===== config.mk =====
export PLATFORM = ihp-sg13g2
export DESIGN_NAME = frame_pingpong_writer
export DESIGN_NICKNAME = d
export VERILOG_FILES = /design/src/rtl/frame_pingpong_writer.sv
export SDC_FILE = /design/constraint.sdc
export NUM_CORES = 1
export LEC_CHECK = 0
export ABC_CLOCK_PERIOD_IN_PS = 2800
export BUFFER_PORTS_ARGS = -buffer_cell sg13g2_buf_2
export CORE_ASPECT_RATIO = 2
export CORE_MARGIN = 30
export CORE_UTILIZATION = 59
export DETAILED_ROUTE_END_ITERATION = 8
export HOLD_SLACK_MARGIN = 0.15
export PLACE_DENSITY = 0.88
export SYNTH_ARGS = -nofsm -noshare
export SYNTH_HDL_FRONTEND = slang
export SYNTH_SLANG_ARGS = --single-unit
export TNS_END_PERCENT = 100

===== constraint.sdc =====
create_clock -name clk -period 2.8 [get_ports clk]
set_clock_uncertainty 0.1 [all_clocks]
set_input_delay 0.56 -clock clk [delete_from_list [all_inputs] [get_ports clk]]
set_output_delay 0.56 -clock clk [all_outputs]
set_load 0.01 [all_outputs]

===== src/rtl/frame_pingpong_writer.sv =====
// frame_pingpong_writer: double-buffered LED matrix frame writer; fills the back bank row by row
// and swaps the displayed bank at a display frame boundary.
module frame_pingpong_writer #(
  parameter int ROWS = 7,
  parameter int COLS = 5,
  localparam int ROW_CNT_W = (ROWS > 1) ? $clog2(ROWS) : 1
) (
  input  logic                 clk,
  input  logic                 reset,
  input  logic                 pix_valid,
  input  logic [COLS-1:0]      pix_data,
  output logic                 pix_ready,
  input  logic                 clear,
  input  logic                 swap_ok,
  output logic [ROWS*COLS-1:0] bank0,
  output logic [ROWS*COLS-1:0] bank1,
  output logic                 sel,
  output logic                 disp_en,
  output logic                 frame_done,
  output logic [ROW_CNT_W-1:0] row_idx
);
  typedef enum logic {FILL, WAIT} state_t;
  localparam logic [ROW_CNT_W-1:0] LAST_ROW = ROW_CNT_W'(ROWS - 1);
  state_t state, state_n;
  logic accept, swap, last;
  // clear overrides both the row write and the swap in the same cycle
  always_comb begin
    last = row_idx == LAST_ROW;
    accept = state == FILL && pix_valid && pix_ready && !clear;
    swap = state == WAIT && swap_ok && !clear;
    state_n = clear ? FILL : (accept && last) ? WAIT : swap ? FILL : state;
  end
  always_ff @(posedge clk)
    if (reset) state <= FILL;
    else state <= state_n;
  // writes only ever target the bank not being displayed (~sel)
  always_ff @(posedge clk)
    if (reset) begin
      pix_ready <= 1'b0;
      frame_done <= 1'b0;
      bank0 <= '0;
      bank1 <= '0;
      sel <= 1'b0;
      disp_en <= 1'b0;
      row_idx <= '0;
    end else begin
      pix_ready <= state_n == FILL;
      frame_done <= swap;
      if (clear) row_idx <= '0;
      else if (accept) begin
        if (sel) bank0[row_idx*COLS +: COLS] <= pix_data;
        else bank1[row_idx*COLS +: COLS] <= pix_data;
        row_idx <= last ? row_idx : row_idx + 1'b1;
      end else if (swap) begin
        sel <= ~sel;
        disp_en <= 1'b1;
        row_idx <= '0;
      end
    end
endmodule


# [After elaboration in Yosys (flattened, before gate mapping)]
# Cells that the tools add are included.
[totals] elab_cells=41 register_bits=78 inputBits=10 output_inout_bits=77
[op_classes] eq_ne=2 mux=8 addsub=2 n_reduce_logical=13 multipliers=1 n_shift=2 bitwise=5
[op_table] op="$bwmux 35" n=2
[op_table] op="$shift 5x34->35 const A" n=1
[op_table] op="$shiftx 5x34->35" n=1
[op_table] op="$neg 6->34" n=1
[op_table] op="$mux 3" n=3
[op_table] op="$reduce_and 3->1" n=3
[op_table] op="$logic_and 1x1->1" n=6
[op_table] op="$mul 3x3->6 const B" n=1
[op_table] op="$not 1->1" n=5
[op_table] op="$add 3x1->3 const B" n=1
[op_table] op="$eq 3x3->1 const B" n=1
[op_table] op="$mux 1" n=3
[op_table] op="$ne 2x2->1 const B" n=1
[op_table] op="$reduce_and 2->1" n=1
[op_table] op="$reduce_bool 2->1" n=1
[op_table] op="$reduce_or 2->1" n=1
[op_table] op="$logic_not 1->1" n=1

# [Logic depth before layout (Yosys ltp)]
# Gate-level depths: netlist of the first run.
[logic_depth] word_depth=8 depth_mapped=7

# [Worst setup path before layout of the first run]
# Ideal clock, no wire load.
[synth_path] path_type="input to register" from="in pix_valid" to="reg bank1[5]" setup_ps=125 t_arrival_ps=1209 path_stages=7 t_required_ps=2575 slack_ps=1366 n_path_buf=3 cell_sequence="and2_1 > buf_2 > buf_8 > nand4_1 > buf_2 > mux2_1 > nor2b_1"
[synth_between] elab_chain_cells=4
[synth_lines] element="from (decl)" line_no="10" text="input logic pix_valid,"
[synth_lines] element="$logic_and 1x1->1 (3 in a row)" line_no="29" text="accept = state == FILL && pix_valid && pix_ready && !clear;"
[synth_lines] element="$reduce_and 3->1 (no line)"
[synth_lines] element="to (signal, indexed assignment)" line_no="52" text="else bank1[row_idx*COLS +: COLS] <= pix_data;"
[synth_lines] element="to (decl)" line_no="16" text="output logic [ROWS*COLS-1:0] bank1,"
# Every way passes these cells.
# A chain may end at the register's enable or synchronous reset.

# [Worst setup path in the final report of the first run]
[layout_path] from="in clear" to="reg bank1[6]"
[layout_between] elab_chain_cells=3 elab_cells_between_ends=4
[layout_lines] element="from (decl)" line_no="13" text="input logic clear,"
[layout_lines] element="$logic_not 1->1" line_no="29"
[layout_lines] element="$logic_and 1x1->1" line_no="29"
[layout_lines] element="$reduce_and 3->1 (no line) *"
# Every way passes the cells marked *; elsewhere a longest branch is shown, timed or not.

==> impl.org, run 1 <==
** Critical path
- For the worst setup path, the data required time is about 2.9 ns.
- CP max FO :: 8
- Number of cells on the worst reg-to-reg path :: 5
- CP max stage delay :: roughly 0.46 ns
- Broken down by cell family, the worst path's largest delay share belongs to simple AND/OR/NAND/NOR gates.
- Critical setup path kind :: in -> reg
- Crit path buffers/inverters :: 2
- Signal arrival time at the worst endpoint :: around 1.7 ns
- STA classifies the critical path endpoint as a flip-flop.
- Counting buffers and inverters, the worst setup path is 6 cells deep.
- CP max stage cell :: sg13g2_nand4_1
- The worst register-to-register path has a setup slack of about 1.2 ns.
- Traced cell by cell, the critical path runs through buf_2 > nor2_2 > buf_1 > nand4_1 > mux2_1 > nor2b_1.
- The worst setup path is launched from an input port.

** Final layout
- Compared with the post-synthesis result, the final layout area differs by 28.2%.
- ANT cells :: 0
- Final Instance Count excl. Fillers :: 503
- Of the cells placed in the final design, the portion with a size suffix greater than 1 is a little over a fifth.
- In the final design database the tool counted between 500 and 600 nets.
- After routing the design area is ~8500 um^2.

** Power
- Sequential power share :: 54.6%
- Cell-internal power :: between 2 and 2.5 mW
- Switching power :: approximately 400 uW
- For this design the ratio of total power to cell area is 325 nW/um^2.
- In this run switching power makes up between 10 and 15% of total power.
- Summed over all cells, the static leakage comes to between 200 and 250 nW.
- Worst vdd rail ir drop :: 5380 uV
- Part of the total power dissipated in combinational logic :: under 10%
- Per report_power, the clock group accounts for 43.2% of the total.

** Logic synthesis
- Most instantiated flip-flop cell in the synthesis netlist :: sg13g2_dfrbpq_1
- Count of yosys warnings during synthesis :: 1
- Count leader, synth :: sg13g2_dfrbpq_1
- Post-Synthesis Mean Instance Area :: around 20 um^2
- Share of synthesized area occupied by flip-flops and latches :: a little under three fifths
- Cell type with the largest total area after synthesis :: sg13g2_dfrbpq_1
- Yosys attributes the largest share of cell area to sg13g2_dfrbpq_1 (57%), sg13g2_mux2_1 (14%), sg13g2_nor2b_1 (7.9%).
- Number of register bits inferred by synthesis :: 78
- The number of different library cells used by synthesis comes to 27.
- Counting every instance in the synthesized netlist gives between 300 and 400.
- The commonest cells after synthesis are sg13g2_dfrbpq_1 (78), sg13g2_nor2b_1 (58), sg13g2_mux2_1 (50).
- Fraction of post-synthesis cell area in the top cell type by area :: a little under three fifths
- Post-Synthesis Cell Area :: around 6700 um^2

** Die
- Tapcells inserted :: 0
- For this configuration, the core starts out at a cell density of 60.7%.
- Measured along the x axis, the die boundary spans roughly 140 um.
- The die covers 28400 um^2.
- In this run the vertical extent of the chip is around 210 um.
- 87 I/O pins were placed.
- The total area inside the core boundary comes to between 10000 and 15000 um^2.
- Placement row count :: 39

** STA
- Final Critical Period :: between 1.5 and 2 ns
- The number of slew-limit violations in the final report was 0.
- In the finished design, the share of the clock period the worst path needs comes to about 60%.
- Setup repair after global routing missed its margin :: no
- The tightest hold path in the finished design has a slack of 0.193 ns.
- Least-Margin Pin Slew :: between 0.4 and 0.5 ns
- The total count of hold-check failures in the final report came to 0.
- Timing would allow up to around 600 MHz.
- Measured against its own limit, the worst slew margin works out to between 80% and 90%.
- Pins over their fanout limit :: 1
- For the final routed database, the setup TNS stands at 0 ns.
- Setup violations remaining at the end of the flow were counted as 0.

** Clock network
- The number of clock buffers added by TritonCTS is 17.
- Clock-pin slew was measured on the worst setup and hold paths at 0.03 ns.
- No sink is reached through more buffers than the 2 on the longest clock path.
- Cell at the root of the clock tree :: sg13g2_buf_8
- At the later pin of the worst-skew pair, clock insertion delay measures around 0.29 ns.
- After clock tree synthesis, the setup repair step added 0 buffers.
- The H-tree was split into 4 levels.
- Quantity of hold-fixing buffers added after cts :: 0
- CTS saw 78 sinks.
- Resized Gates After CTS :: 0
- TritonCTS built the clock tree.

** Detailed routing
- For this block, the initial DRC count from the detailed router was ~160.
- The first detailed-routing pass took 4 iterations.
- Detailed-routing wirelength on Metal2 :: 8480 um
- In the routed layout, each cell is associated on average with a via count of about 5.4.
- Total detailed-routing wirelength :: 14500 um
- DR DRC count :: 0
- Across all layers, the routed design uses approximately 2700 vias.
- Wire length on Metal4 :: around 780 um
- In this run the remaining antenna-violating nets after routing total 0.
- Length of routed Metal3 wiring :: between 5000 and 6000 um
- Routed wire length per instance :: between 20 and 30 um

** Outcome
- Outcome :: complete, but fails checks
- Violations in the final reports :: fanout limit

** GRT
- Vias in the first global route :: roughly 2800
- Global-route wire length before repair :: between 20000 and 25000 um
- Summed over all layers, the global routing overflow is 0.
- The initial antenna violation count came to 0.
- Global routing used 7.18% of the available tracks.
- Largest net degree at the start of global routing :: 17

** Placed design
- Counting tap cells, the placed design contains a total of about 480 instances.
- In this run the cell area measured after placement is approximately 7800 um^2.
- Detailed placement finished with a half-perimeter wire length of between 10000 and 15000 um.
- The congestion estimate from routability-driven global placement came to around 0.52.
- IO Port Bufs :: 86

** Flow run
- The tool flagged a number of max-cap violations equal to 0.

** Min path
- Class of the tightest hold or removal check :: reg -> reg
- Along the worst hold path, the cell count comes to 2.
## flip-flops by register name, summed over array words and instances, names as in the netlist
signal	cells
frame_done	1
disp_en	1
sel	1
row_idx	3
state	1
bank0	35
pix_ready	1
bank1	35
## metrics by stage
stage	utilization (%)	setup WS (ns)	total power, mW
floorplan	-	1.37	1.57
global placement	70.9	0.883	1.59
detailed placement	70.9	0.834	1.59
CTS	77.8	1.14	2.79
global route	77.8	1.01	2.84
finish	77.8	1.12	2.78
## cells by family after synthesis
family                 share of synthesized area (%)
AO/OA/AOI/OAI                                   3.90
XOR/XNOR                                       0.218
buffers and inverters                           6.30
flip-flops                                      57.4
multiplexers                                    13.6
other                                          0.109
AND/OR/NAND/NOR                                 18.4
## cells in the final DEF, fill, tap and decap left out, types with 3 or more instances in the layout
| master | netlist | routed |
|---|---|---|
| sg13g2_a21oi_1 | 23 | 23 |
| sg13g2_tiehi | 1 | 78 |
| sg13g2_a22oi_1 | 3 | 3 |
| sg13g2_buf_2 | 10 | 86 |
| sg13g2_and4_1 | 3 | 3 |
| sg13g2_buf_16 | 0 | 16 |
| sg13g2_nand2b_1 | 15 | 15 |
| sg13g2_mux2_1 | 50 | 50 |
| sg13g2_nor2b_1 | 58 | 58 |
| sg13g2_and2_1 | 3 | 3 |
| sg13g2_buf_1 | 7 | 25 |
| sg13g2_nand3_1 | 7 | 7 |
| sg13g2_nand2_1 | 23 | 23 |
| sg13g2_dfrbpq_1 | 78 | 78 |
| sg13g2_inv_1 | 3 | 5 |
| sg13g2_nor2_1 | 8 | 8 |
| sg13g2_nand4_1 | 11 | 11 |
## power by group through the flow
stage          logic (mW)  clock network (mW)  registers, mW
6_report           0.0622                1.20           1.51
5_1_grt            0.0694                1.26           1.51
4_1_cts            0.0597                1.22           1.51
3_5_place_dp       0.0593                   0           1.53
3_3_place_gp       0.0579                   0           1.53
2_1_floorplan      0.0455                   0           1.53
## layout make-up
cell class	instances	area [um^2]
Clock buffer	17	749
Clock inverter	2	10.9
Fill cell	446	2430
Inverter	3	16.3
Multi-Input combinational cell	214	2410
Sequential cell	78	3820
Tie cell	78	566
Timing Repair Buffer	111	962
## metal layers
metal   track usage [%]  vias up  part of all wire (%)
Metal5                0        -                  0.12
Metal4            0.396        2                   5.4
Metal3             9.24       86                    36
Metal2             20.2     1193                    59
Metal1                -     1435                     -
## final timing paths
check                                 from        end
worst max-delay path                 clear   bank1[6]
worst min-delay path               disp_en    disp_en
worst max register to register  row_idx[2]  bank1[22]
worst min register to register     disp_en    disp_en
## worst register-to-register path, stage delays in order, from the launching register on
cell and delay [ns]:
sg13g2_dfrbpq_1 0.19, sg13g2_buf_1 0.17, sg13g2_nor2b_1 0.22, sg13g2_nand4_1 0.44
sg13g2_mux2_1 0.23, sg13g2_nor2b_1 0.11
Note: power is estimated with default switching activity, not from simulation.
==> inputs of run 2 (changes only) <==
--- a/config.mk
+++ b/config.mk
@@ -5,14 +5,14 @@
 export SDC_FILE = /design/constraint.sdc
 export NUM_CORES = 1
 export LEC_CHECK = 0
-export ABC_CLOCK_PERIOD_IN_PS = 2800
+export ABC_CLOCK_PERIOD_IN_PS = 1700
 export BUFFER_PORTS_ARGS = -buffer_cell sg13g2_buf_2
 export CORE_ASPECT_RATIO = 2
 export CORE_MARGIN = 30
-export CORE_UTILIZATION = 59
+export CORE_UTILIZATION = 54
 export DETAILED_ROUTE_END_ITERATION = 8
 export HOLD_SLACK_MARGIN = 0.15
-export PLACE_DENSITY = 0.88
+export PLACE_DENSITY = 0.81
 export SYNTH_ARGS = -nofsm -noshare
 export SYNTH_HDL_FRONTEND = slang
 export SYNTH_SLANG_ARGS = --single-unit
==> constraint.sdc (replaced) <==
create_clock -name clk -period 1.7 [get_ports clk]
set_clock_uncertainty 0.1 [all_clocks]
set_input_delay 0.34 -clock clk [delete_from_list [all_inputs] [get_ports clk]]
set_output_delay 0.34 -clock clk [all_outputs]
set_load 0.01 [all_outputs]
==> run 2 against run 1 <==
Compared with the run above: hold slack got worse by 0.0041 ns; non-clock buffer count rose by 12; sequential cell count unchanged; utilization fell by 6.5 points; the run still ends with fanout limit unresolved; via count is 1.7% higher; sequential power increased by 65%; global-route usage decreased by 0.61 points; first-iteration DRC count decreased by 3.2%.
==> impl.org, run 2 (synthesis results as in run 1) <==
** Outcome
- The flow ran to the end, but the final reports show violations.
- The final reports fail on fanout limit.

** STA
- Setup repair after global routing left no endpoint under its margin.
- Hold Violations, Final :: 0
- Setup TNS :: 0 ns
- After layout, the worst path uses between 80% and 90% of the clock period.
- The max-fanout violation count is 1.
- For the pin with the worst max-slew slack, the measured transition is approximately 0.31 ns.
- Final setup viols :: 0
- Crit path setup slack, layout :: ~0.3 ns
- Worst slew slack as a fraction of its limit :: ~88%
- For this run, the top clock speed supported by timing is 719 MHz.
- Counting I/O delays and the setup requirement, the final critical path takes roughly 1.4 ns.
- The number of slew-limit violations in the final report came to 0.

** Die
- Top-level port count :: between 80 and 90
- The die is 217 um tall.
- The die covers between 30000 and 40000 um^2.
- The initialized floorplan defines between 40 and 50 standard-cell rows.
- Horizontal die dimension :: roughly 140 um
- Tapcells inserted :: 0
- The initial utilization of the core area, before any placement, comes to 54.9%.
- The region available for standard cell placement spans between 10000 and 15000 um^2.

** Final layout
- Leaving out fill and tap cells, the most frequent cell in the layout is sg13g2_buf_2.
- Post-route cell area :: a little under 9000 um^2
- Cells with a size suffix above 1 make up about a fifth of the layout.
- ANT cells :: 0
- Most frequent cells in the layout :: sg13g2_buf_2 (88), sg13g2_dfrbpq_1 (78), sg13g2_tiehi (78), sg13g2_nor2b_1 (58), sg13g2_mux2_1 (50)
- The largest registers in the layout are bank0 (35), bank1 (35), row_idx (3).
- The final layout contains ~530 nets.
- Area growth from synthesis to layout :: 29.8%
- # fillers :: between 500 and 600

** GRT
- Global-route wire length before repair :: roughly 21000 um
- Gr ovfl total :: 0
- Global Route Usage Sum :: 6.57%
- Vias in the first global route :: around 2800
- Number of antenna violations at the first check in global routing :: 0
- Entering global routing, the biggest net connects 17 pins.

** Detailed routing
- Vias/cell :: ~5.4
- Total detailed-routing wirelength :: about 14000 um
- Before antenna repair, the detailed router went through 4 iterations.
- The routed design uses 333 um of Metal4 wire.
- DR DRC count :: 0
- In this run, the number of DRC markers left after iteration 0 of detailed routing was roughly 150.
- Detailed-route via count :: between 2000 and 3000
- Detailed routing placed a total of roughly 6000 um of wire on Metal3.
- Antenna violation net count after detailed routing :: 0
- After detailed routing, the average wire length per cell comes to 27.7 um.
- In the final routing, the length of wire on Metal2 measures between 7000 and 8000 um.

** Flow run
- Maximum Capacitance Violations :: 0

** Critical path
- STA classifies the critical path startpoint as a flip-flop.
- Critical Path Sink Type :: flip-flop
- The critical path is of the reg -> reg type.
- Data on the critical path is required at its endpoint by about 1.8 ns.
- Of all nets on the critical path, the largest fanout is 8.
- At the worst endpoint, the arrival time is about 1.5 ns.

** Clock network
- Clock-pin slew was measured on the worst setup and hold paths at around 0.030 ns.
- Setup Buffers After CTS :: 0
- TritonCTS clock tree :: done
- Hold repair after CTS inserted 0 buffers.
- Clk buf depth :: 2
- CTS saw 78 sinks.
- The later pin in the worst-skew pair is clocked with a latency of 0.29 ns.
- Resized Gates After CTS :: 0
- The tree is rooted in a sg13g2_buf_8.
- Number of levels in the clock H-tree :: 4
- Buffers inserted during clock tree synthesis total 17.

** Min path
- Class of the tightest hold or removal check :: in -> reg

** Placed design
- Port buffering added 86 buffers.
- At the end of routability-driven placement, the weighted congestion stood at 0.543.
- Hpwl dp :: 11600 um
- Placed standard-cell area :: a little under 8000 um^2
- Place WS :: between 0.1 and 0.15 ns

** Power
- Overall power consumption after layout is estimated at approximately 4.6 mW.
- The worst-case IR drop observed on VDD is roughly 9600 uV.
- Static leakage :: roughly 280 nW
- Power density over the cells :: 531 nW/um^2
[run 2: metal layers]
layer | GRT usage [%] | up-vias | part of all wire (%)
Metal5 | 0 | - | 0
Metal4 | 0.299 | 0 | 2.3
Metal3 | 9.54 | 65 | 42
Metal2 | 17.4 | 1239 | 56
Metal1 | - | 1459 | -
[run 2: per-stage QoR]
stage	util [%]	hold WS, ns	std cells
2_1_floorplan	-	0.191	403
3_3_place_gp	65.0	0.181	496
3_5_place_dp	65.0	0.189	496
4_1_cts	71.3	0.168	515
5_1_grt	71.3	0.174	515
6_report	71.3	0.189	515
[run 2: worst paths after layout]
| check | start | end | slack (ns) | depth (start not counted) |
|---|---|---|---|---|
| worst max register to register | pix_ready | bank0[7] | 0.31 | 6 |
| worst min register to register | bank1[34] | bank1[34] | 0.19 | 2 |
| worst min-delay path | pix_data[3] | bank0[33] | 0.19 | 3 |
| worst max-delay path | pix_ready | bank0[7] | 0.31 | 6 |
[run 2: final cells by class]
class	count	area (um^2)	area share, %
Tie cell	78	566	6.55
Clock inverter	2	10.9	0.126
Inverter	3	16.3	0.189
Sequential cell	78	3820	44.2
Multi-Input combinational cell	214	2410	27.9
Timing Repair Buffer	123	1070	12.4
Clock buffer	17	749	8.67
[run 2: power by group]
part	total [mW]	internal, mW	switching, mW
logic	0.108	0.0293	0.0790
clock network	1.98	1.41	0.573
registers	2.49	2.49	0.00261
[run 2: worst max-delay path, cell delays in order (launching register included)]
cell and delay [ns]:
sg13g2_dfrbpq_1 0.21, sg13g2_and2_1 0.19, sg13g2_buf_1 0.18, sg13g2_nand4_1 0.15, sg13g2_buf_1 0.18, sg13g2_mux2_1 0.17
sg13g2_nor2b_1 0.09
==> inputs of run 3 (changes only) <==
--- a/config.mk
+++ b/config.mk
@@ -5,7 +5,7 @@
 export SDC_FILE = /design/constraint.sdc
 export NUM_CORES = 1
 export LEC_CHECK = 0
-export ABC_CLOCK_PERIOD_IN_PS = 1700
+export ABC_CLOCK_PERIOD_IN_PS = 1300
 export BUFFER_PORTS_ARGS = -buffer_cell sg13g2_buf_2
 export CORE_ASPECT_RATIO = 2
 export CORE_MARGIN = 30
==> constraint.sdc (replaced) <==
create_clock -name clk -period 1.3 [get_ports clk]
set_clock_uncertainty 0.1 [all_clocks]
set_input_delay 0.26 -clock clk [delete_from_list [all_inputs] [get_ports clk]]
set_output_delay 0.26 -clock clk [all_outputs]
set_load 0.01 [all_outputs]
==> run 3 against run 2 <==
Compared with the run above: the flow still finishes with violations (fanout limit); critical path depth did not move; clock power grew 32%; die area unchanged; largest cell class unchanged; largest power group unchanged.
==> impl.org, run 3 (synthesis results as in run 1) <==
** Outcome
- Outcome :: complete, but fails checks
- Violations in the final reports :: fanout limit

** Placed design
- Buffers placed on the I/O ports in this run total 86.
- Hpwl dp :: ~12000 um
- Once placement completed, the tool counted placed cells totaling around 500.
- At the end of routability-driven placement, the weighted congestion stood at about 0.54.

** Detailed routing
- After detailed routing, the number of remaining DRC violations is 0.
- For this run, the detailed router's first-pass iteration total came to 4.
- Detailed-routing wirelength on Metal2 :: 8710 um
- Antenna violation net count after detailed routing :: 0
- Detailed-route via count :: 2862
- The routed design uses around 240 um of Metal4 wire.
- Routed wire length per instance :: ~28 um
- Vias/cell :: around 5.4
- The first routing iteration left 101 violations.
- Routed signal wires occupy layers up through Metal4.
- Summed over all layers, the routed wires come to roughly 15000 um.
- Detailed routing placed a total of about 6000 um of wire on Metal3.

** Final layout
- Relative to the synthesized area, the layout overhead comes to 33.9%.
- Sequential cell area :: approximately 3800 um^2
- Top flop regs :: bank0 (35), bank1 (35), row_idx (3)
- Most frequent cells in the layout :: sg13g2_buf_2 (106), sg13g2_dfrbpq_1 (78), sg13g2_tiehi (78), sg13g2_nor2b_1 (56), sg13g2_mux2_1 (50)
- Final Instance Count excl. Fillers :: around 530
- ANT cells :: 0
- In the final layout, the share of cells above drive strength 1 is 25.2%.
- Cells fill between 70 and 80% of the core in the end.
- # fillers :: ~540
- Area of the multi-input gates :: around 2400 um^2
- After the last flow step, the layout net total stands at around 540.
- Leading cell type in the layout, fill and taps excluded :: sg13g2_buf_2

** STA
- Least-Margin Pin Slew :: ~0.20 ns
- For this run, the top clock speed supported by timing is slightly above 800 MHz.
- The final critical path takes up between 90 and 100% of the cycle.
- Final setup viols :: 0
- Measured against its own limit, the worst slew margin works out to 92.0%.
- Setup repair after global routing left no endpoint under its margin.
- Counting I/O delays and the setup requirement, the final critical path takes 1.20 ns.
- The number of slew-limit violations in the final report is 0.
- Pins over their fanout limit :: 1
- The total count of hold-check failures in the final report came to 0.

** Critical path
- The worst setup path is launched from a flip-flop.
- Counting cells, the worst reg-to-reg path comes to 6.
- By startpoint and endpoint, the worst setup path is classified as reg -> reg.
- Setup slack, reg-to-reg :: 0.1 ns
- Data on the critical path arrives at its endpoint at ~1.3 ns.
- Of all nets on the critical path, the largest fanout is 8.
- Beginning of the worst register-to-register path :: state
- Required arrival time at the worst endpoint :: ~1.4 ns
- Endpoint of the worst-slack reg-to-reg timing path :: bank0[33]
- STA classifies the critical path endpoint as a flip-flop.

** Min path
- Along the worst hold path, the cell count comes to 3.
- In this run the worst hold path is classified as in -> reg.
- Worst Hold End :: frame_done
- Min-delay src :: clear

** Die
- From left edge to right edge, the die measures about 140 um.
- Core Region :: 12100 um^2
- Initial cell density of the core :: between 50% and 60%
- Die boundary height :: between 200 and 250 um
- Die Footprint :: between 30000 and 40000 um^2
- For this design the top-level I/O count stands at 87.
- Placement row count :: 41
- Tapcells inserted :: 0

** Clock network
- Clock edge transition at the registers on the reported setup and hold paths :: around 0.030 ns
- Clock tree synthesis found a total of 78 sinks.
- Setup Buffers After CTS :: 0
- The root buffer cell chosen for the clock tree is sg13g2_buf_8.
- Counting along the longest clock path gives a buffer depth of 2.
- TritonCTS clock tree :: done
- Clock buffers created by TritonCTS :: 17
- The clock reaches the later pin of the worst-skew pair after roughly 0.29 ns.
- Number of levels in the clock H-tree :: 4

** Flow run
- Maximum Capacitance Violations :: 0

** GRT
- The first global-routing pass estimated around 22000 um of wire.
- After global routing the overflow that remains totals 0.
- Entering global routing, the biggest net connects 17 pins.
- Number of antenna violations at the first check in global routing :: 0
- The number of global-route vias before repair was 2912.
- For this run, the total global-route usage over all layers was measured as 6.89%.

** Power
- Static leakage :: around 270 nW
- Power density over the cells :: between 600 and 700 nW/um^2
- Worst vdd rail ir drop :: ~4800 uV
- Total power for the finished layout comes to between 6 and 7 mW.
==> run 3: cell count changes in the layout (fill, tap and decap cells not counted) <==
cell	delta
sg13g2_nor2b_2	+2
sg13g2_buf_8	+3
sg13g2_dlygate4sd3_1	+5
sg13g2_buf_1	-11
sg13g2_buf_2	+18
sg13g2_buf_4	+2
sg13g2_nor2b_1	-2
==> run 3: through the flow <==
stage | instance area (um^2) | setup WS (ns) | hold slack, ns | TNS, ns
after floorplan | 7210 | 0.166 | 0.191 | 0
after global placement | 8050 | 0.0101 | 0.179 | 0
after detailed placement | 8050 | -0.0117 | 0.184 | -0.0469
after CTS | 8890 | 0.0322 | 0.162 | 0
after global routing | 8910 | 0.00552 | 0.174 | 0
final | 8910 | 0.0950 | 0.175 | 0
==> run 3: layout make-up <==
| class | instances | area share (%) |
|---|---|---|
| timing repair buffer | 140 | 15.0 |
| inverter | 3 | 0.183 |
| multi-input combinational | 214 | 27.1 |
| clock buffer | 17 | 8.41 |
| sequential | 78 | 42.9 |
| clock inverter | 2 | 0.122 |
| tie | 78 | 6.35 |
==> run 3: worst max-delay path, stage by stage (launching register included) <==
cell	delay, ns
sg13g2_dfrbpq_1	0.20
sg13g2_nor2_2	0.14
sg13g2_buf_1	0.14
sg13g2_and4_1	0.23
sg13g2_buf_8	0.11
sg13g2_nand2_1	0.06
sg13g2_a21oi_1	0.08
==> run 3: what timing repair did <==
| action | 4_1_cts | 5_1_grt |
|---|---|---|
| endpoints found under the setup margin | 0 | 8 |
| hold endpoints to repair | 15 | 0 |
| hold buffers | 5 | 0 |
| gates resized for setup | 0 | 7 |
==> run 3: layer usage <==
layer | track usage, % | vias to the layer above
Metal5 | 0 | -
Metal4 | 0 | 0
Metal3 | 9.80 | 56
Metal2 | 18.8 | 1313
Metal1 | - | 1493
==> run 3: how the worst max path moves through the flow <==
stage / start / end / slack (ns)
floorplan: pix_valid / bank1[5] / 0.17
global route: state / bank0[26] / 0.006
global placement: clear / bank1[10] / 0.01
detailed placement: clear / bank0[26] / -0.01
finish: state / bank0[33] / 0.1
CTS: row_idx[2] / bank1[24] / 0.03
==> run 3: where the power goes <==
group	internal [mW]	total, mW	switching, mW
sequential	3.26	3.26	0.00361
clock	1.84	2.61	0.766
combinational	0.0554	0.164	0.108
